File: config.mk
export PLATFORM = asap7
export DESIGN_NAME = instruction_fetch_unit_flat
export DESIGN_NICKNAME = d
export VERILOG_FILES = /design/src/rtl/instruction_fetch_unit_if.sv /design/src/rtl/instruction_fetch_unit.sv /design/src/flat_wrapper.sv
export SDC_FILE = /design/constraint.sdc
export NUM_CORES = 1
export LEC_CHECK = 0
export BUFFER_PORTS_ARGS = -buffer_cell BUFx2_ASAP7_75t_R
export CORE_MARGIN = 1.5
export CORE_UTILIZATION = 30
export CORNER = TC
export DETAILED_ROUTE_END_ITERATION = 6
export SLEW_MARGIN = 20
export SYNTH_ARGS = -nofsm -noshare
export SYNTH_HDL_FRONTEND = slang
export SYNTH_SLANG_ARGS = --single-unit
File: constraint.sdc
# times in ps, capacitances in fF
create_clock -name clock -period 400 [get_ports clock]
set_input_delay 80 -clock clock [delete_from_list [all_inputs] [get_ports clock]]
set_output_delay 80 -clock clock [all_outputs]
set_load 0.5 [all_outputs]
File: src/rtl/instruction_fetch_unit_if.sv
// Fetch-stage bus bundle: instruction memory read port, execute redirect, and decode stream.
// Stream handshake: fetchValid/fetchPc/fetchInstruction are stable while fetchValid is high and
// fetchReady is low; a transfer happens on every rising edge where fetchValid && fetchReady.
interface instruction_fetch_unit_if;
  logic [31:0] programCounter;
  logic [31:0] instructionData;
  logic        redirectValid;
  logic [31:0] redirectTarget;
  logic        fetchValid;
  logic [31:0] fetchInstruction;
  logic [31:0] fetchPc;
  logic        fetchReady;
  logic        fetchFault;

  modport master (
    output programCounter,
    input  instructionData,
    input  redirectValid,
    input  redirectTarget,
    output fetchValid,
    output fetchInstruction,
    output fetchPc,
    input  fetchReady,
    output fetchFault
  );

  modport slave (
    input  programCounter,
    output instructionData,
    output redirectValid,
    output redirectTarget,
    input  fetchValid,
    input  fetchInstruction,
    input  fetchPc,
    output fetchReady,
    input  fetchFault
  );
endinterface

File: src/rtl/instruction_fetch_unit.sv
// Fetch stage: owns the PC, queues {pc, instr} pairs for decode, flushes on redirect.
// Optional FETCH_BOUND_CHECK_EN stops fetch with a sticky fault when pc leaves the 4 KiB memory.
module instruction_fetch_unit #(
  parameter logic [31:0] RESET_PC    = 32'h0000_0000,
  parameter int          QUEUE_DEPTH = 2
) (
  input  logic                      clock,
  input  logic                      reset,
  instruction_fetch_unit_if.master  bus
);

  logic [31:0] r_pc;
  logic [31:0] r_q_pc    [4];
  logic [31:0] r_q_instr [4];
  logic [1:0]  r_head;
  logic [1:0]  r_tail;
  logic [2:0]  r_count;
  logic [31:0] r_out_pc;
  logic [31:0] r_out_instr;

  logic        w_pop;
  logic        w_room;
  logic        w_try;
  logic        w_push;
  logic        w_oob;
  logic        w_fault;
  logic        w_fault_set;
  logic [1:0]  w_head_next;
  logic [2:0]  w_count_next;
  logic        w_take_new;
  logic [31:0] w_next_pc;
  logic [31:0] w_next_instr;

  function automatic logic [1:0] ptr_inc(input logic [1:0] p);
    return (p == 2'(QUEUE_DEPTH - 1)) ? 2'd0 : p + 2'd1;
  endfunction

`ifdef FETCH_BOUND_CHECK_EN
  logic r_fault;
  assign w_oob   = (r_pc[31:12] != 20'd0);
  assign w_fault = r_fault;

  always_ff @(posedge clock or posedge reset) begin
    if (reset)                  r_fault <= 1'b0;
    else if (bus.redirectValid) r_fault <= 1'b0;
    else if (w_fault_set)       r_fault <= 1'b1;
  end
`else
  assign w_oob   = 1'b0;
  assign w_fault = 1'b0;
`endif

  always_comb begin
    w_pop        = (r_count != 3'd0) && bus.fetchReady;
    w_room       = (r_count < 3'(QUEUE_DEPTH)) || w_pop;
    w_try        = w_room && !w_fault && !bus.redirectValid;
    w_push       = w_try && !w_oob;
    w_fault_set  = w_try && w_oob;
    w_head_next  = w_pop ? ptr_inc(r_head) : r_head;
    w_count_next = bus.redirectValid ? 3'd0
                 : r_count + 3'(w_push) - 3'(w_pop);
    // A push landing in the next head slot means the queue holds only that new word.
    w_take_new   = w_push && (r_tail == w_head_next);
    w_next_pc    = w_take_new ? r_pc : r_q_pc[w_head_next];
    w_next_instr = w_take_new ? bus.instructionData : r_q_instr[w_head_next];
  end

  always_ff @(posedge clock or posedge reset) begin
    if (reset) begin
      r_pc        <= RESET_PC;
      r_head      <= 2'd0;
      r_tail      <= 2'd0;
      r_count     <= 3'd0;
      r_out_pc    <= 32'd0;
      r_out_instr <= 32'd0;
    end else begin
      if (bus.redirectValid) begin
        r_pc   <= {bus.redirectTarget[31:2], 2'b00};
        r_head <= 2'd0;
        r_tail <= 2'd0;
      end else begin
        r_head <= w_head_next;
        if (w_push) begin
          r_tail <= ptr_inc(r_tail);
          r_pc   <= r_pc + 32'd4;
        end
      end
      r_count <= w_count_next;
      // Head copies only move when a word is present, so they hold while the queue is empty.
      if (w_count_next != 3'd0) begin
        r_out_pc    <= w_next_pc;
        r_out_instr <= w_next_instr;
      end
    end
  end

  always_ff @(posedge clock) begin
    if (w_push) begin
      r_q_pc[r_tail]    <= r_pc;
      r_q_instr[r_tail] <= bus.instructionData;
    end
  end

  assign bus.programCounter   = r_pc;
  assign bus.fetchValid       = (r_count != 3'd0);
  assign bus.fetchPc          = r_out_pc;
  assign bus.fetchInstruction = r_out_instr;
  assign bus.fetchFault       = w_fault;

endmodule

File: src/flat_wrapper.sv
// flat-port wrapper written by rule: the top's interface ports become plain ports
module instruction_fetch_unit_flat 
#(
  parameter logic [31:0] RESET_PC    = 32'h0000_0000,
  parameter int          QUEUE_DEPTH = 2
)
  (clock, reset, bus_programCounter, bus_instructionData, bus_redirectValid, bus_redirectTarget, bus_fetchValid, bus_fetchInstruction, bus_fetchPc, bus_fetchReady, bus_fetchFault);
  instruction_fetch_unit_if bus_i ();
  input  logic clock;
  input  logic reset;
  output wire logic [$bits(bus_i.programCounter)-1:0] bus_programCounter;
  input wire logic [$bits(bus_i.instructionData)-1:0] bus_instructionData;
  input wire logic [$bits(bus_i.redirectValid)-1:0] bus_redirectValid;
  input wire logic [$bits(bus_i.redirectTarget)-1:0] bus_redirectTarget;
  output wire logic [$bits(bus_i.fetchValid)-1:0] bus_fetchValid;
  output wire logic [$bits(bus_i.fetchInstruction)-1:0] bus_fetchInstruction;
  output wire logic [$bits(bus_i.fetchPc)-1:0] bus_fetchPc;
  input wire logic [$bits(bus_i.fetchReady)-1:0] bus_fetchReady;
  output wire logic [$bits(bus_i.fetchFault)-1:0] bus_fetchFault;
  assign bus_programCounter = bus_i.programCounter;
  assign bus_i.instructionData = bus_instructionData;
  assign bus_i.redirectValid = bus_redirectValid;
  assign bus_i.redirectTarget = bus_redirectTarget;
  assign bus_fetchValid = bus_i.fetchValid;
  assign bus_fetchInstruction = bus_i.fetchInstruction;
  assign bus_fetchPc = bus_i.fetchPc;
  assign bus_i.fetchReady = bus_fetchReady;
  assign bus_fetchFault = bus_i.fetchFault;
  instruction_fetch_unit #(.RESET_PC(RESET_PC), .QUEUE_DEPTH(QUEUE_DEPTH)) u_core (.clock(clock), .reset(reset), .bus(bus_i));
endmodule
File: asap7_excerpts/config.mk
# Excerpt of asap7/config.mk
# The design's config.mk overrides what is set with ?=.
export DONT_USE_CELLS          = *x1p*_ASAP7* *xp*_ASAP7*
export DONT_USE_CELLS          += SDF* ICG*
export IO_PLACER_H             ?= M4
export IO_PLACER_V             ?= M5
export PLACE_DENSITY ?= 0.60
export MIN_ROUTING_LAYER       ?= M2
export MIN_CLK_ROUTING_LAYER   ?= M4
export MAX_ROUTING_LAYER       ?= M7
File: asap7_excerpts/tech.lef
# Excerpt of asap7/lef/asap7_tech_1x_201209.lef
LAYER M1
  TYPE ROUTING ;
  DIRECTION VERTICAL ;
  PITCH 0.036 ;
  WIDTH 0.018 ;
END M1
LAYER M2
  TYPE ROUTING ;
  DIRECTION HORIZONTAL ;
  WIDTH 0.018 ;
  PITCH 0.045 0.036 ;
END M2
LAYER M3
  TYPE ROUTING ;
  DIRECTION VERTICAL ;
  PITCH 0.036 ;
  WIDTH 0.018 ;
END M3
LAYER M4
  TYPE ROUTING ;
  DIRECTION HORIZONTAL ;
  PITCH 0.048 ;
  WIDTH 0.024 ;
END M4
LAYER M5
  TYPE ROUTING ;
  DIRECTION VERTICAL ;
  PITCH 0.048 ;
  WIDTH 0.024 ;
END M5
LAYER M6
  TYPE ROUTING ;
  DIRECTION HORIZONTAL ;
  PITCH 0.064 ;
  WIDTH 0.032 ;
END M6
LAYER M7
  TYPE ROUTING ;
  DIRECTION VERTICAL ;
  PITCH 0.064 ;
  WIDTH 0.032 ;
  TYPE ROUTING ;
  DIRECTION VERTICAL ;
END M7
# Excerpt of asap7/lef/asap7sc7p5t_28_R_1x_220121a.lef
SITE asap7sc7p5t
  CLASS CORE ;
  SIZE 0.054 BY 0.270 ;
END asap7sc7p5t
File: asap7_excerpts/setRC.tcl
# Excerpt of asap7/setRC.tcl
# kohm/um and fF/um, for estimates until the routed wires are extracted.
set_layer_rc -layer M2 -resistance 4.62311E-02 -capacitance 1.84542E-01
set_layer_rc -layer M3 -resistance 3.63251E-02 -capacitance 1.53955E-01
set_layer_rc -layer M4 -resistance 2.03083E-02 -capacitance 1.89434E-01
set_layer_rc -layer M5 -resistance 1.93005E-02 -capacitance 1.71593E-01
set_layer_rc -layer M6 -resistance 1.18619E-02 -capacitance 1.76146E-01
set_layer_rc -layer M7 -resistance 1.25311E-02 -capacitance 1.47030E-01
set_wire_rc -signal -resistance 3.23151E-02 -capacitance 1.73323E-01
set_wire_rc -clock -resistance 5.13971E-02 -capacitance 1.44549E-01
File: asap7_excerpts/cells.lib
/* Parts of the Liberty data used for synthesis and timing (excerpt, values as in the source). It
   holds, for a selection of cell families, the type with the most instances after synthesis of the
   first run. Some cells of the worst setup path after synthesis of the first run are included. Some
   of that path's arcs have their delay table, in full. Of an arc's conditions, only those that set
   its delay on the path are kept. The other tables are samples, cut to their first index points.
   Units and nominal conditions, the same in each file, are given once. Other cells, attributes and
   tables are omitted. */
/* asap7/lib/NLDM/asap7sc7p5t_AO_RVT_TT_nldm_211120.lib.gz */
library (asap7sc7p5t_AO_RVT_TT_nldm_211120) {
  delay_model : table_lookup;
  capacitive_load_unit (1,ff);
  leakage_power_unit : "1pW";
  time_unit : "1ps";
  voltage_unit : "1V";
  nom_temperature : 25;
  nom_voltage : 0.7;
  operating_conditions (PVT_0P7V_25C) {
    process : 1;
    temperature : 25;
    voltage : 0.7;
  }
  power_lut_template (power_template_7x7_x1) {
    variable_1 : input_transition_time;
    variable_2 : total_output_net_capacitance;
  }
  cell (AO21x1_ASAP7_75t_R) {
    area : 0.08748;
    leakage_power () {
      value : 121.333;
    }
    pin (Y) {
      direction : output;
      function : "(A1 * A2) + (B)";
      internal_power () {
        related_pin : "B";
        when : "(!A1 * !A2)";
        rise_power (power_template_7x7_x1) {
          index_1 ("5, 10, 20");
          index_2 ("0.72, 1.44");
          values ( \
            "0.101072, 0.105126", \
            "0.096912, 0.100737", \
            "0.092836, 0.0960597" \
          );
        }
      }
    }
    pin (A1) {
      direction : input;
      capacitance : 0.556025;
    }
    pin (A2) {
      direction : input;
      capacitance : 0.57002;
    }
    pin (B) {
      direction : input;
      capacitance : 0.570737;
    }
  }
}
/* asap7/lib/NLDM/asap7sc7p5t_INVBUF_RVT_TT_nldm_220122.lib.gz */
library (asap7sc7p5t_INVBUF_RVT_TT_nldm_211120) {
  cell (INVx1_ASAP7_75t_R) {
    area : 0.04374;
    leakage_power () {
      value : 51.1588;
    }
    pin (Y) {
      direction : output;
      function : "!A";
    }
    pin (A) {
      direction : input;
      capacitance : 0.619928;
    }
  }
}
/* asap7/lib/NLDM/asap7sc7p5t_SEQ_RVT_TT_nldm_220123.lib */
library (asap7sc7p5t_SEQ_RVT_TT_nldm_220123) {
  power_lut_template (passive_power_template_7x1) {
    variable_1 : input_transition_time;
  }
  cell (DFFHQNx1_ASAP7_75t_R) {
    area : 0.2916;
    leakage_power () {
      value : 229.737;
    }
    pin (QN) {
      direction : output;
      function : "IQN";
    }
    pin (CLK) {
      direction : input;
      capacitance : 0.474736;
      internal_power () {
        when : "(!D * !QN)";
        fall_power (passive_power_template_7x1) {
          index_1 ("5, 10, 20");
          values ( \
            "0.573837, 0.570405, 0.564506" \
          );
        }
      }
    }
    pin (D) {
      direction : input;
      capacitance : 0.558822;
    }
    ff (IQN,IQNN) {
      clocked_on : "CLK";
      next_state : "!D";
    }
  }
}
/* asap7/lib/NLDM/asap7sc7p5t_SIMPLE_RVT_TT_nldm_211120.lib.gz */
library (asap7sc7p5t_SIMPLE_RVT_TT_nldm_211120) {
  lu_table_template (delay_template_7x7_x1) {
    variable_1 : input_net_transition;
    variable_2 : total_output_net_capacitance;
  }
  cell (NAND2x1_ASAP7_75t_R) {
    area : 0.08748;
    leakage_power () {
      value : 91.2355;
    }
    pin (Y) {
      direction : output;
      function : "(!A) + (!B)";
    }
    pin (A) {
      direction : input;
      capacitance : 0.990183;
    }
    pin (B) {
      direction : input;
      capacitance : 0.990331;
    }
  }
  cell (NAND3x2_ASAP7_75t_R) {
    area : 0.2916;
    pin (Y) {
      direction : output;
      function : "(!A) + (!B) + (!C)";
      timing () {
        related_pin : "C";
        timing_sense : negative_unate;
        timing_type : combinational;
        cell_rise (delay_template_7x7_x1) {
          index_1 ("5, 10, 20, 40, 80, 160, 320");
          index_2 ("1.44, 2.88, 5.76, 11.52, 23.04, 46.08, 92.16");
          values ( \
            "14.5076, 17.5812, 23.5632, 35.2645, 58.4148, 104.483, 196.459", \
            "16.2446, 19.3712, 25.4416, 37.1671, 60.2632, 106.31, 198.269", \
            "19.8865, 22.8768, 28.9642, 40.6986, 63.8066, 109.8, 201.717", \
            "26.763, 30.3928, 36.5125, 48.3052, 71.2687, 117.088, 208.918", \
            "37.1253, 41.7098, 49.9262, 63.3462, 86.698, 132.53, 224.013", \
            "51.8465, 57.9466, 69.4305, 87.5269, 116.533, 163.025, 253.847", \
            "74.2988, 82.8492, 97.5726, 121.393, 161.197, 221.736, 315.559" \
          );
        }
      }
    }
    pin (A) {
      direction : input;
      capacitance : 2.64384;
    }
    pin (B) {
      direction : input;
      capacitance : 2.58437;
    }
    pin (C) {
      direction : input;
      capacitance : 2.38467;
    }
  }
  cell (OR4x1_ASAP7_75t_R) {
    area : 0.10206;
    pin (Y) {
      direction : output;
      function : "(A) + (B) + (C) + (D)";
      timing () {
        related_pin : "C";
        timing_sense : positive_unate;
        timing_type : combinational;
        cell_fall (delay_template_7x7_x1) {
          index_1 ("5, 10, 20, 40, 80, 160, 320");
          index_2 ("0.72, 1.44, 2.88, 5.76, 11.52, 23.04, 46.08");
          values ( \
            "35.9731, 40.037, 46.6531, 57.6871, 77.3839, 115.103, 189.812", \
            "37.0221, 41.0928, 47.6996, 58.7343, 78.4318, 116.153, 190.878", \
            "39.0437, 43.1296, 49.7185, 60.7637, 80.4681, 118.192, 192.902", \
            "42.902, 46.9748, 53.553, 64.5761, 84.3151, 121.999, 196.723", \
            "48.9047, 53.1594, 59.9944, 71.2785, 91.1183, 128.847, 203.599", \
            "57.799, 62.252, 69.3914, 80.9664, 101.113, 139.253, 214.079", \
            "72.4638, 77.395, 85.0351, 97.0847, 117.632, 155.857, 231.049" \
          );
        }
      }
    }
    pin (A) {
      direction : input;
      capacitance : 0.596175;
    }
    pin (B) {
      direction : input;
      capacitance : 0.551855;
    }
    pin (C) {
      direction : input;
      capacitance : 0.547777;
    }
    pin (D) {
      direction : input;
      capacitance : 0.567232;
    }
  }
  cell (XNOR2x2_ASAP7_75t_R) {
    area : 0.16038;
    pin (Y) {
      direction : output;
      function : "(A * B) + (!A * !B)";
      timing () {
        related_pin : "B";
        timing_sense : negative_unate;
        timing_type : combinational;
        when : "!A";
        cell_fall (delay_template_7x7_x1) {
          index_1 ("5, 10, 20, 40, 80, 160, 320");
          index_2 ("1.44, 2.88, 5.76, 11.52, 23.04, 46.08, 92.16");
          values ( \
            "34.1295, 37.7838, 43.7251, 54.0229, 73.1925, 110.789, 185.707", \
            "35.6131, 39.2336, 45.1802, 55.4651, 74.6497, 112.252, 187.178", \
            "38.2382, 41.883, 47.8217, 58.1077, 77.2829, 114.908, 189.825", \
            "42.1618, 45.8018, 51.7357, 62.0223, 81.1895, 118.785, 193.701", \
            "47.7911, 51.4048, 57.3205, 67.564, 86.7248, 124.338, 199.27", \
            "55.7011, 59.3283, 65.2642, 75.5284, 94.6766, 132.29, 207.137", \
            "66.5066, 70.1011, 76.0546, 86.3914, 105.582, 143.169, 218.006" \
          );
        }
      }
    }
    pin (A) {
      direction : input;
      capacitance : 0.972655;
    }
    pin (B) {
      direction : input;
      capacitance : 0.940348;
    }
  }
}
The excerpt's cells in the synthesized netlist of the first run

Instances and area:

| cell             | number | area (µm²) |
|---|---|---|
| DFFHQNx1         | 248    | 72.317 |
| INVx1            | 222    | 9.710 |
| AO21x1           | 217    | 18.983 |
| NAND2x1          | 182    | 15.921 |
| OR4x1            | 76     | 7.757 |
| XNOR2x2          | 20     | 3.208 |
| NAND3x2          | 1      | 0.292 |
| other types (24) | 1016   | 126.423 |
| all cells        | 1982   | 254.611 |

Worst setup path after synthesis of the first run, arc by arc

OpenSTA, ideal clock, no wires.

Kind: register to register
Launch clock arrival: 0.0 ps

Arc by arc:

| cell        | timing arc | edge in and out | slew at the input (ps) | load (fF) | cell delay (ps) |
|---|---|---|---|---|---|
| DFFASRHQNx1 | CLK to QN  | rise to fall    | 0.0                    | 5.69      | 78.6 |
| NAND3x2     | C to Y     | fall to rise    | 56.0                   | 4.87      | 39.7 |
| AO31x2      | A3 to Y    | rise to rise    | 43.4                   | 0.63      | 25.2 |
| BUFx3       | A to Y     | rise to rise    | 10.2                   | 6.15      | 24.3 |
| XNOR2x2     | B to Y     | rise to fall    | 22.1                   | 4.87      | 46.4 |
| BUFx3       | A to Y     | fall to fall    | 23.5                   | 5.48      | 28.7 |
| OR4x1       | C to Y     | fall to fall    | 17.1                   | 0.39      | 36.6 |
| OA211x2     | B to Y     | fall to fall    | 11.8                   | 0.56      | 35.0 |

Arrival time: 314.5 ps
Data required time: 391.5 ps
Setup slack: 77.0 ps

==> results of run 1 <==
cell families after synthesis:
logic type / Yosys count
and+or+nand+nor: 582
buffers and inverters: 415
DFF: 347
xor gates and xnor gates: 23
other: 2
AOI/OAI and AO/OA: 613
power by group:
part | leakage [nW] | internal, mW | switching [mW]
combinational | 141 | 0.381 | 0.339
clock | 13.0 | 0.423 | 0.385
sequential | 73.4 | 1.23 | 0.111
total | 227 | 2.03 | 0.835
area by class of cell:
cell class | count | area [sq um]
clock buffers | 33 | 8.06
clock inverters | 7 | 0.816
fillers | 3893 | 560
repair buffers | 223 | 19.8
multi-input cells | 1218 | 121
flip-flops and latches | 347 | 110
well taps | 268 | 7.81
tie cells | 104 | 4.55
inverters | 222 | 9.74
worst max-delay path by stage:
stage | from | to | depth (start not counted)
5_1_grt | u_core.r_count[2]$_DFF_PP0_ | u_core.bus.fetchInstruction[8]$_DFFE_PP0P_ | 6
3_5_place_dp | bus_fetchReady | u_core.bus.fetchInstruction[21]$_DFFE_PP0P_ | 7
4_1_cts | u_core.r_count[2]$_DFF_PP0_ | u_core.bus.fetchInstruction[4]$_DFFE_PP0P_ | 6
3_3_place_gp | u_core.r_count[2]$_DFF_PP0_ | u_core.bus.fetchInstruction[7]$_DFFE_PP0P_ | 6
2_1_floorplan | reset | u_core.bus.fetchInstruction[0]$_DFFE_PP0P_ | 1
6_report | u_core.r_count[2]$_DFF_PP0_ | u_core.bus.fetchInstruction[8]$_DFFE_PP0P_ | 6
per-stage QoR:
| step | setup slack (ps) | total power [mW] | util |
|---|---|---|---|
| detailed placement | 35.3 | 2.08 | 0.323 |
| global route | 9.39 | 2.95 | 0.334 |
| CTS | 37.3 | 2.88 | 0.333 |
| finish | 10.4 | 2.86 | 0.334 |
| global placement | 25.9 | 2.07 | 0.323 |
| floorplan | 57.5 | 1.92 | - |
layer usage:
layer / track usage / share of wire / wire length, um / vias up
M2: 0.171 / 0.40 / 2530 / 10400
M3: 0.148 / 0.49 / 3140 / 1100
M6: 0 / 0 / 0 / 0
M7: 0 / 0 / 0 / -
M1: - / - / - / 6888
M4: 0.0177 / 0.091 / 581 / 136
M5: 0.00977 / 0.022 / 138 / 0
placed cells by master, fill, tap and decap left out, types with 27 or more instances in the layout:
| master | n |
|---|---|
| NOR2x1 | 68 |
| BUFx6f | 27 |
| AO32x1 | 62 |
| BUFx2 | 162 |
| AO21x1 | 216 |
| OA211x2 | 65 |
| AOI21x1 | 67 |
| DFFASRHQNx1 | 99 |
| OAI21x1 | 72 |
| TIEHIx1 | 99 |
| INVx1 | 221 |
| AND2x2 | 89 |
| OR4x1 | 76 |
| DFFHQNx1 | 248 |
| NAND2x1 | 182 |
| OA21x2 | 123 |
| OR3x1 | 145 |
| BUFx3 | 35 |
state kept, by name, indices dropped and copies added (netlist names):
register,flops
u_core.r_q_instr,128
u_core.bus.programCounter,30
u_core.bus.fetchPc,30
u_core.bus.fetchInstruction,32
u_core.r_count,3
u_core.r_q_pc,120
u_core.r_head,2
u_core.r_tail,2
==> out/metrics.yaml, run 1 <==
final_layout:
  layout-drive-gt1-share: 0.266
  area_delta_synth_final_pct: 10.5
  nets: 2206
  diodes: 0
  final_cells: 2422
  final_area_sq_um: 281
timing:
  worst_slew_pin_slew_ps: 203
  finalCritPeriodShare: 0.974
  whs_ps: 6.80
  max_freq_mhz: 2570
  relSlewSlack: 0.365
  fin_skew_ps: 8.55
  setup_viol: 0
  setup_tns_ps: 0
  rsz0062_at_grt: "no"
  final-max-slew-violation-count: 0
  timing.final.hold_violations: 0
  period_minus_slack_ps: 390
global_route:
  grt_overflow: 0
  track_usage: 0.0716
  grt_max_degree: 138
  grt_pass1_wl_um: 9540
  grt_pass1_vias: 16900
worst_hold_path:
  holdPathEnd: "u_core.bus.programCounter[17]$_DFFE_PP0P_"
  worstHoldPathCells: 2
  hold_start: "bus_redirectTarget[17]"
  hp-class: "in2reg"
clock_tree:
  clk_pin_slew_ps: 17
  clockBufferDepth: 3
  cts_root_buf: "BUFx8"
  cts_sinks: 347
  cts_hold_buf: 0
  cts_tree: "done"
  clk_latency_ps: 93
  cts-buffers-inserted: 22
  cts_htree_levels: 1
  cts_setup_buffers: 0
  cts_resized: 0
power_and_ir_drop:
  max-vdd-ir-drop_mv: 3.11
  leakage_nw: 227
  p_per_area_nw_per_um2: 10200
floorplanning:
  ioPinCount: 166
  core_sq_um: 841
  num_rows: 107
  die_x_um: 32.1
  die_area_sq_um: 1030
  initial_utilization: 0.303
  die_y_um: 32.1
synthesis:
  synthArstFlopShare: 0.285
  synth_most_common_cell: "DFFHQNx1"
  syn-cell-area_sq_um: 255
  synth-main-ff-cell: "DFFHQNx1"
  ys_seq_area_frac: 0.431
  avgSynthCellArea_sq_um: 0.128
  synth-xor-area-share: 0.0146
  ys_seq_elements: 347
  synth_largest_area_cell: "DFFHQNx1"
  syn_inst: 1982
  synthTopCellsByCount: "248 x DFFHQNx1, 222 x INVx1, 217 x AO21x1"
  synth_warnings: 1
  synth_cell_types: 31
  synthTopCellsByArea: "DFFHQNx1 28%, DFFASRHQNx1 15%, AO21x1 7.5%"
  synth_comb_area_leader: "compound AO/OA/AOI/OAI gates"
  synth_compound_area_frac: 0.252
  synth-adder-area-share: 0
  yosys.area_share.simple: 0.207
  synth_top_cell_area_share: 0.284
setup_path:
  r2r_cells: 6
  critical_path_class: "reg2reg"
  crit_family: "simple AND/OR/NAND/NOR gates"
  cp.arrival_ps: 471
  worstSetupEndpointType: "flop"
  required_ps: 481
  crit_chain: "NAND3x2, AOI21x1, BUFx24, OR3x1, AO32x1, OA211x2"
  rr_startpoint: "u_core.r_count[2]$_DFF_PP0_"
  critPathMaxStageDelay_ps: 85
  rr_endpoint: "u_core.bus.fetchInstruction[8]$_DFFE_PP0P_"
  start_kind: "flop"
  slowest_stage: "DFFASRHQNx1"
  crit_fanout: 69
  path_buf_inv: 1
  r2r_setup_slack_ps: 10
placed_design:
  placed_cells: 2372
  place.gp.congestion: 0.537
  portBuffers: 158
  hpwl_um: 3920
  place_area_sq_um: 271
detailed_routing:
  ant_nets: 0
  wl_um: 6390
  num_vias: 18500
  drcViolationCount: 0
  drtIter0Drc: 429
  wl_per_cell_um: 2.64
  viasPerCell: 7.66
  dr.pass1.iters: 4
run_status:
  status: "completed"
flow_run:
  cap_violations: 0
No activity file was read; power rests on OpenSTA's default activity.
==> run 2, diff against run 1 <==
- ABC_AREA: default -> 1
==> out/metrics.yaml, run 2 <==
run_status:
  status: "completed"
synthesis:
  synth_warnings: 1  # unchanged
  synth_most_common_cell: "AO21x1"
  synth-main-ff-cell: "DFFHQNx1"
  synthTopCellsByCount: "277 x AO21x1, 271 x NAND2x1, 271 x NOR2x1"
  synth_cell_types: 30  # -3.2%
  syn-cell-area_sq_um: 265  # +4.0%
  ys_seq_area_frac: 0.415  # -0.0166
  synth_top_cell_area_share: 0.273  # -0.0109
  synth_largest_area_cell: "DFFHQNx1"
  ys_seq_elements: 347  # unchanged
  synthArstFlopShare: 0.285  # unchanged
  avgSynthCellArea_sq_um: 0.132  # +2.5%
  syn_inst: 2012  # +1.5%
  synthTopCellsByArea: "DFFHQNx1 27%, DFFASRHQNx1 14%, OAI21x1 9.2%"
placed_design:
  place.gp.congestion: 0.528  # -1.6%
  portBuffers: 158  # unchanged
  hpwl_um: 4050  # +3.4%
floorplanning:
  die_y_um: 32.7  # +1.8%
  die_x_um: 32.7  # +1.8%
  initial_utilization: 0.304  # +0.000727
  num_rows: 109  # +1.9%
  core_sq_um: 872  # +3.8%
  ioPinCount: 166  # unchanged
  die_area_sq_um: 1070  # +3.6%
worst_hold_path:
  holdPathEnd: "u_core.bus.programCounter[27]$_DFFE_PP0P_"
  hp-class: "in2reg"
  worstHoldPathCells: 3  # +1
  hold_start: "bus_redirectTarget[27]"
setup_path:
  required_ps: 481  # about the same
  r2r_cells: 7  # +1
  rr_startpoint: "u_core.r_count[1]$_DFF_PP0_"
  worstSetupEndpointType: "flop"
  r2r_setup_slack_ps: 21  # +11 ps
  cp.arrival_ps: 459  # -12 ps
  rr_endpoint: "u_core.r_q_instr[0][18]$_DFFE_PP_"
  start_kind: "flop"
  critical_path_class: "reg2reg"
  crit_fanout: 68  # -1.4%
final_layout:
  top_register: "u_core.r_q_instr"
  diodes: 0  # unchanged
  multiInputGateArea_sq_um: 137  # +14%
  area_delta_synth_final_pct: 11.4
  largest_reg_flops: 128  # unchanged
  regArea_sq_um: 110  # unchanged
  post-route-util: 0.338  # +0.00373
  fillers: 3963  # +1.8%
  nets: 2270  # +2.9%
  final_common_cell: "AO21x1"
  layout-drive-gt1-share: 0.156  # -0.110
  most-common-layout-cells: "277 x AO21x1, 271 x NOR2x1, 271 x NAND2x1, 248 x DFFHQNx1, 208 x OAI21x1"
timing:
  fin_skew_ps: 10.4  # +1.82 ps
  max_freq_mhz: 2640  # +2.9%
  finalCritPeriodShare: 0.946  # -0.0277
  period_minus_slack_ps: 379  # -11.1 ps
  final-max-slew-violation-count: 0  # unchanged
  setup_viol: 0  # unchanged
  setup_tns_ps: 0  # unchanged
  timing.final.hold_violations: 0  # unchanged
  relSlewSlack: 0.0252  # -0.340
  whs_ps: 5.61  # -1.19 ps
  worst_slew_pin_slew_ps: 312  # +109 ps
  rsz0062_at_grt: "no"
clock_tree:
  cts_htree_levels: 1  # unchanged
  clk_pin_slew_ps: 17  # about the same
  cts_tree: "done"
  cts_root_buf: "BUFx8"
  cts-buffers-inserted: 21  # -4.5%
  clockBufferDepth: 3  # unchanged
  clk_latency_ps: 96  # +3 ps
  cts_sinks: 347  # unchanged
power_and_ir_drop:
  p_per_area_nw_per_um2: 13900  # +36%
  leakage_nw: 232  # +2.1%
  max-vdd-ir-drop_mv: 5.30  # +71%
  power_mw: 4.10  # +43%
global_route:
  grt_max_degree: 95  # -31%
  track_usage: 0.0676  # -0.00396
  grt_overflow: 0  # unchanged
  grt_pass1_vias: 16400  # -2.7%
  grt_pass1_wl_um: 9290  # -2.6%
detailed_routing:
  num_vias: 17500  # -5.5%
  drcViolationCount: 0  # unchanged
  m2_length_um: 2540  # +0.51%
  viasPerCell: 7.04  # -8.0%
  route.m3.wl_um: 3020  # -3.8%
  wl_um: 6110  # -4.4%
  dr.pass1.iters: 4  # unchanged
  m4_length_um: 437  # -25%
  ant_nets: 0  # unchanged
  drtIter0Drc: 328  # -24%
  wl_per_cell_um: 2.45  # -7.0%
flow_run:
  cap_violations: 0  # unchanged
-- run 2: cell count changes in the layout (fill, tap and decap cells not counted), moves of 65 or more --
cell / change
NOR2x1: +203
NAND2x1: +89
OR3x1: -140
OAI21x1: +136
INVx1: -81
OA21x2: -119
OA211x2: -65
OR4x1: -72
-- run 2: worst max-delay path: stages, from the launching register on --
cell         delay, ps
DFFASRHQNx1         71
NAND2x1             24
AND2x2              27
NOR2x1              41
AND3x1              57
BUFx24              39
NOR2x1              27
AO21x1              27
-- run 2: layout make-up --
| class | count | area share |
|---|---|---|
| multi-input combinational | 1369 | 0.465 |
| clock inverter | 10 | 0.00474 |
| tap | 273 | 0.0270 |
| timing repair buffer | 217 | 0.0685 |
| clock buffer | 28 | 0.0257 |
| sequential | 347 | 0.372 |
| tie | 104 | 0.0154 |
| inverter | 142 | 0.0213 |
-- run 2: repair_timing --
action                     in CTS  in global routing
hold buffers                    3                  1
hold endpoints to repair        3                  3
resized for setup               0                  0
setup buffers                   0                  0
setup endpoints to repair       0                  0
-- run 2: power by group --
group | leakage, nW | switching (mW) | internal [mW]
Clock | 13.0 | 0.389 | 0.411
Combinational | 148 | 0.914 | 0.687
Sequential | 71.4 | 0.215 | 1.48
-- run 2: how the worst max path moves through the flow --
stage,start,endpoint,cells after the start
2_1_floorplan,u_core.r_count[2]$_DFF_PP0_,u_core.bus.fetchInstruction[16]$_DFFE_PP0P_,11
3_3_place_gp,bus_fetchReady,u_core.bus.fetchPc[10]$_DFFE_PP0P_,9
3_5_place_dp,bus_fetchReady,u_core.r_q_instr[2][19]$_DFFE_PP_,8
4_1_cts,u_core.r_count[2]$_DFF_PP0_,u_core.bus.fetchPc[10]$_DFFE_PP0P_,9
5_1_grt,u_core.r_count[1]$_DFF_PP0_,u_core.bus.fetchInstruction[30]$_DFFE_PP0P_,9
6_report,u_core.r_count[1]$_DFF_PP0_,u_core.r_q_instr[0][18]$_DFFE_PP_,7
-- run 2: logic make-up (layout without fill, tap and decap cells) --
logic type	count (synthesis)	count (layout)	synth area share
AO/OA/AOI/OAI	650	650	0.258
XOR/XNOR	10	10	0.00606
buffers and inverters	294	397	0.0668
flip-flops	347	347	0.415
other	2	104	0.000330
AND/OR/NAND/NOR	709	709	0.254
-- run 2: per-stage QoR --
| step | std cells | worst slack [ps] | instance area [sq um] |
|---|---|---|---|
| 2_1_floorplan | 2114 | 50.6 | 269 |
| 3_3_place_gp | 2448 | 27.2 | 286 |
| 3_5_place_dp | 2448 | 28.4 | 286 |
| 4_1_cts | 2489 | 36.4 | 295 |
| 5_1_grt | 2490 | 11.7 | 295 |
| 6_report | 2490 | 21.5 | 295 |
-- run 2: metal layers --
layer / part of all wire / track usage
M3: 0.49 / 0.142
M6: 0 / 0
M7: 0 / 0
M2: 0.42 / 0.161
M4: 0.072 / 0.0151
M5: 0.018 / 0.00842
==> run 3, diff against run 2 <==
- GPL_TIMING_DRIVEN: default -> 0
==> out/metrics.yaml, run 3 (synthesis gave the netlist of run 2 again) <==
placed_design:
  portBuffers: 157  # -0.63%
  hpwl_um: 5270  # +30%
  place_area_sq_um: 290  # +1.3%
  place.gp.congestion: 0.565  # +6.9%
timing:
  relSlewSlack: 0.635  # +0.610
  finalCritPeriodShare: 0.962  # +0.0158
  timing.final.hold_violations: 0  # unchanged
  whs_ps: 6.79  # +1.18 ps
  fin_skew_ps: 11.1  # +0.778 ps
  worst_slew_pin_slew_ps: 117  # -195 ps
  setup_viol: 0  # unchanged
  period_minus_slack_ps: 385  # +6.32 ps
  max_freq_mhz: 2600  # -1.6%
  final-max-slew-violation-count: 0  # unchanged
  setup_tns_ps: 0  # unchanged
floorplanning:
  die_y_um: 32.7  # unchanged
  die_x_um: 32.7  # unchanged
  core_sq_um: 872  # unchanged
  die_area_sq_um: 1070  # unchanged
  ioPinCount: 166  # unchanged
  num_rows: 109  # unchanged
  initial_utilization: 0.304  # unchanged
flow_run:
  cap_violations: 0  # unchanged
setup_path:
  crit_fanout: 10  # -85%
  required_ps: 469  # -12 ps
  path_common_cell: "OAI21x1"
  crit_chain: "NAND2x1, OAI21x1, OAI21x1, BUFx2, BUFx2, BUFx2, OAI21x1, NAND2x1, OAI21x1, OAI21x1"
  r2r_setup_slack_ps: 15  # -6 ps
  cp.arrival_ps: 454  # -5 ps
  worstSetupEndpointType: "flop"
  critPathMaxStageDelay_ps: 68  # -4 ps
  start_kind: "flop"
  rr_startpoint: "u_core.r_count[1]$_DFF_PP0_"
  r2r_cells: 10  # +3
  rr_endpoint: "u_core.bus.fetchPc[12]$_DFFE_PP0P_"
  critical_path_class: "reg2reg"
  slowest_stage: "DFFASRHQNx1"
clock_tree:
  clk_pin_slew_ps: 19  # +2 ps
  clk_latency_ps: 94  # -3 ps
  cts_root_buf: "BUFx8"
  cts-buffers-inserted: 20  # -4.8%
  cts_htree_levels: 1  # unchanged
  cts_tree: "done"
  clockBufferDepth: 3  # unchanged
  cts_sinks: 347  # unchanged
power_and_ir_drop:
  max-vdd-ir-drop_mv: 5.15  # -2.9%
  p_per_area_nw_per_um2: 13800  # -0.47%
  power_mw: 4.13  # +0.71%
  leakage_nw: 232  # about the same
final_layout:
  largest_reg_flops: 128  # unchanged
  top_register: "u_core.r_q_instr"
  layout-drive-gt1-share: 0.193  # +0.0369
  final_area_sq_um: 299  # +1.2%
  most-common-layout-cells: "300 x BUFx2, 277 x AO21x1, 271 x NOR2x1, 270 x NAND2x1, 248 x DFFHQNx1"
  fillers: 4068  # +2.6%
  final_common_cell: "BUFx2"
  nets: 2371  # +4.4%
  diodes: 0  # unchanged
  area_delta_synth_final_pct: 12.7
run_status:
  status: "completed"
detailed_routing:
  dr.max_layer_used: "M5"
  viasPerCell: 7.25  # +3.0%
  m2_length_um: 2870  # +13%
  drcViolationCount: 0  # unchanged
  ant_nets: 0  # unchanged
  m4_length_um: 589  # +35%
  drtIter0Drc: 347  # +5.8%
  wl_um: 7060  # +16%
  num_vias: 18800  # +7.1%
  dr.pass1.iters: 4  # unchanged
  route.m3.wl_um: 3430  # +14%
  wl_per_cell_um: 2.72  # +11%
global_route:
  grt_max_degree: 39  # -59%
  grt_pass1_vias: 16900  # +3.1%
  grt_overflow: 0  # unchanged
  track_usage: 0.0773  # +0.00968
  grt_pass1_wl_um: 10400  # +12%
worst_hold_path:
  hold_start: "bus_redirectTarget[27]"
  worstHoldPathCells: 3  # unchanged
  holdPathEnd: "u_core.bus.programCounter[27]$_DFFE_PP0P_"
  hp-class: "in2reg"
run 3: stage by stage:
step | std cells | setup slack [ps] | util
after global routing | 2590 | -1.03 | 0.342
after global placement | 2544 | -85.3 | 0.331
after floorplan | 2114 | 50.6 | -
after CTS | 2586 | 2.07 | 0.342
final | 2590 | 15.1 | 0.342
after detailed placement | 2546 | -32.0 | 0.332
run 3: power breakdown:
| part | switching, mW | internal, mW | leakage (nW) | total [mW] |
|---|---|---|---|---|
| clock | 0.370 | 0.405 | 12.2 | 0.775 |
| sequential | 0.215 | 1.48 | 71.4 | 1.70 |
| combinational | 0.962 | 0.695 | 149 | 1.66 |
| total | 1.55 | 2.58 | 232 | 4.13 |
run 3: layout make-up:
class,instances,area (sq um),share of cell area
clock buffer,33,7.83,0.0262
tie,104,4.55,0.0152
inverter,142,6.27,0.0210
clock inverter,3,0.277,0.000928
buffer,152,11.5,0.0385
tap,273,7.96,0.0267
timing repair buffer,167,13.1,0.0438
sequential,347,110,0.368
multi-input combinational,1369,137,0.460
run 3: timing repair:
action / CTS / global route
pin swaps: 0 / 1
resized for setup: 1 / 2
endpoints found under the hold margin: 5 / 0
setup endpoints to repair: 60 / 82
setup buffers: 3 / 4
hold buffers: 1 / 0
run 3: worst max-delay path by stage:
stage	from	to	slack (ps)	cells after the start
floorplan	u_core.r_count[2]$_DFF_PP0_	u_core.bus.fetchInstruction[16]$_DFFE_PP0P_	51	11
global placement	reset	u_core.bus.fetchInstruction[0]$_DFFE_PP0P_	-85	2
detailed placement	bus_fetchReady	u_core.bus.fetchPc[12]$_DFFE_PP0P_	-32	11
CTS	u_core.r_count[1]$_DFF_PP0_	u_core.r_tail[1]$_DFFE_PP0P_	2	9
global route	u_core.r_count[1]$_DFF_PP0_	u_core.bus.fetchPc[26]$_DFFE_PP0P_	-1	10
finish	u_core.r_count[1]$_DFF_PP0_	u_core.bus.fetchPc[12]$_DFFE_PP0P_	15	10
run 3: layer usage:
| layer | up-vias | global-route usage |
|---|---|---|
| M7 | - | 0 |
| M6 | 0 | 0 |
| M5 | 0 | 0.0115 |
| M4 | 142 | 0.0158 |
| M3 | 1053 | 0.158 |
| M2 | 10600 | 0.189 |
| M1 | 7012 | - |
run 3: worst max-delay path, delay by kind of cell (launching register included):
kind	cells	cell delay [ps]
compound gates	5	95
buf+inv	3	145
flops	1	68
simple gates	2	49
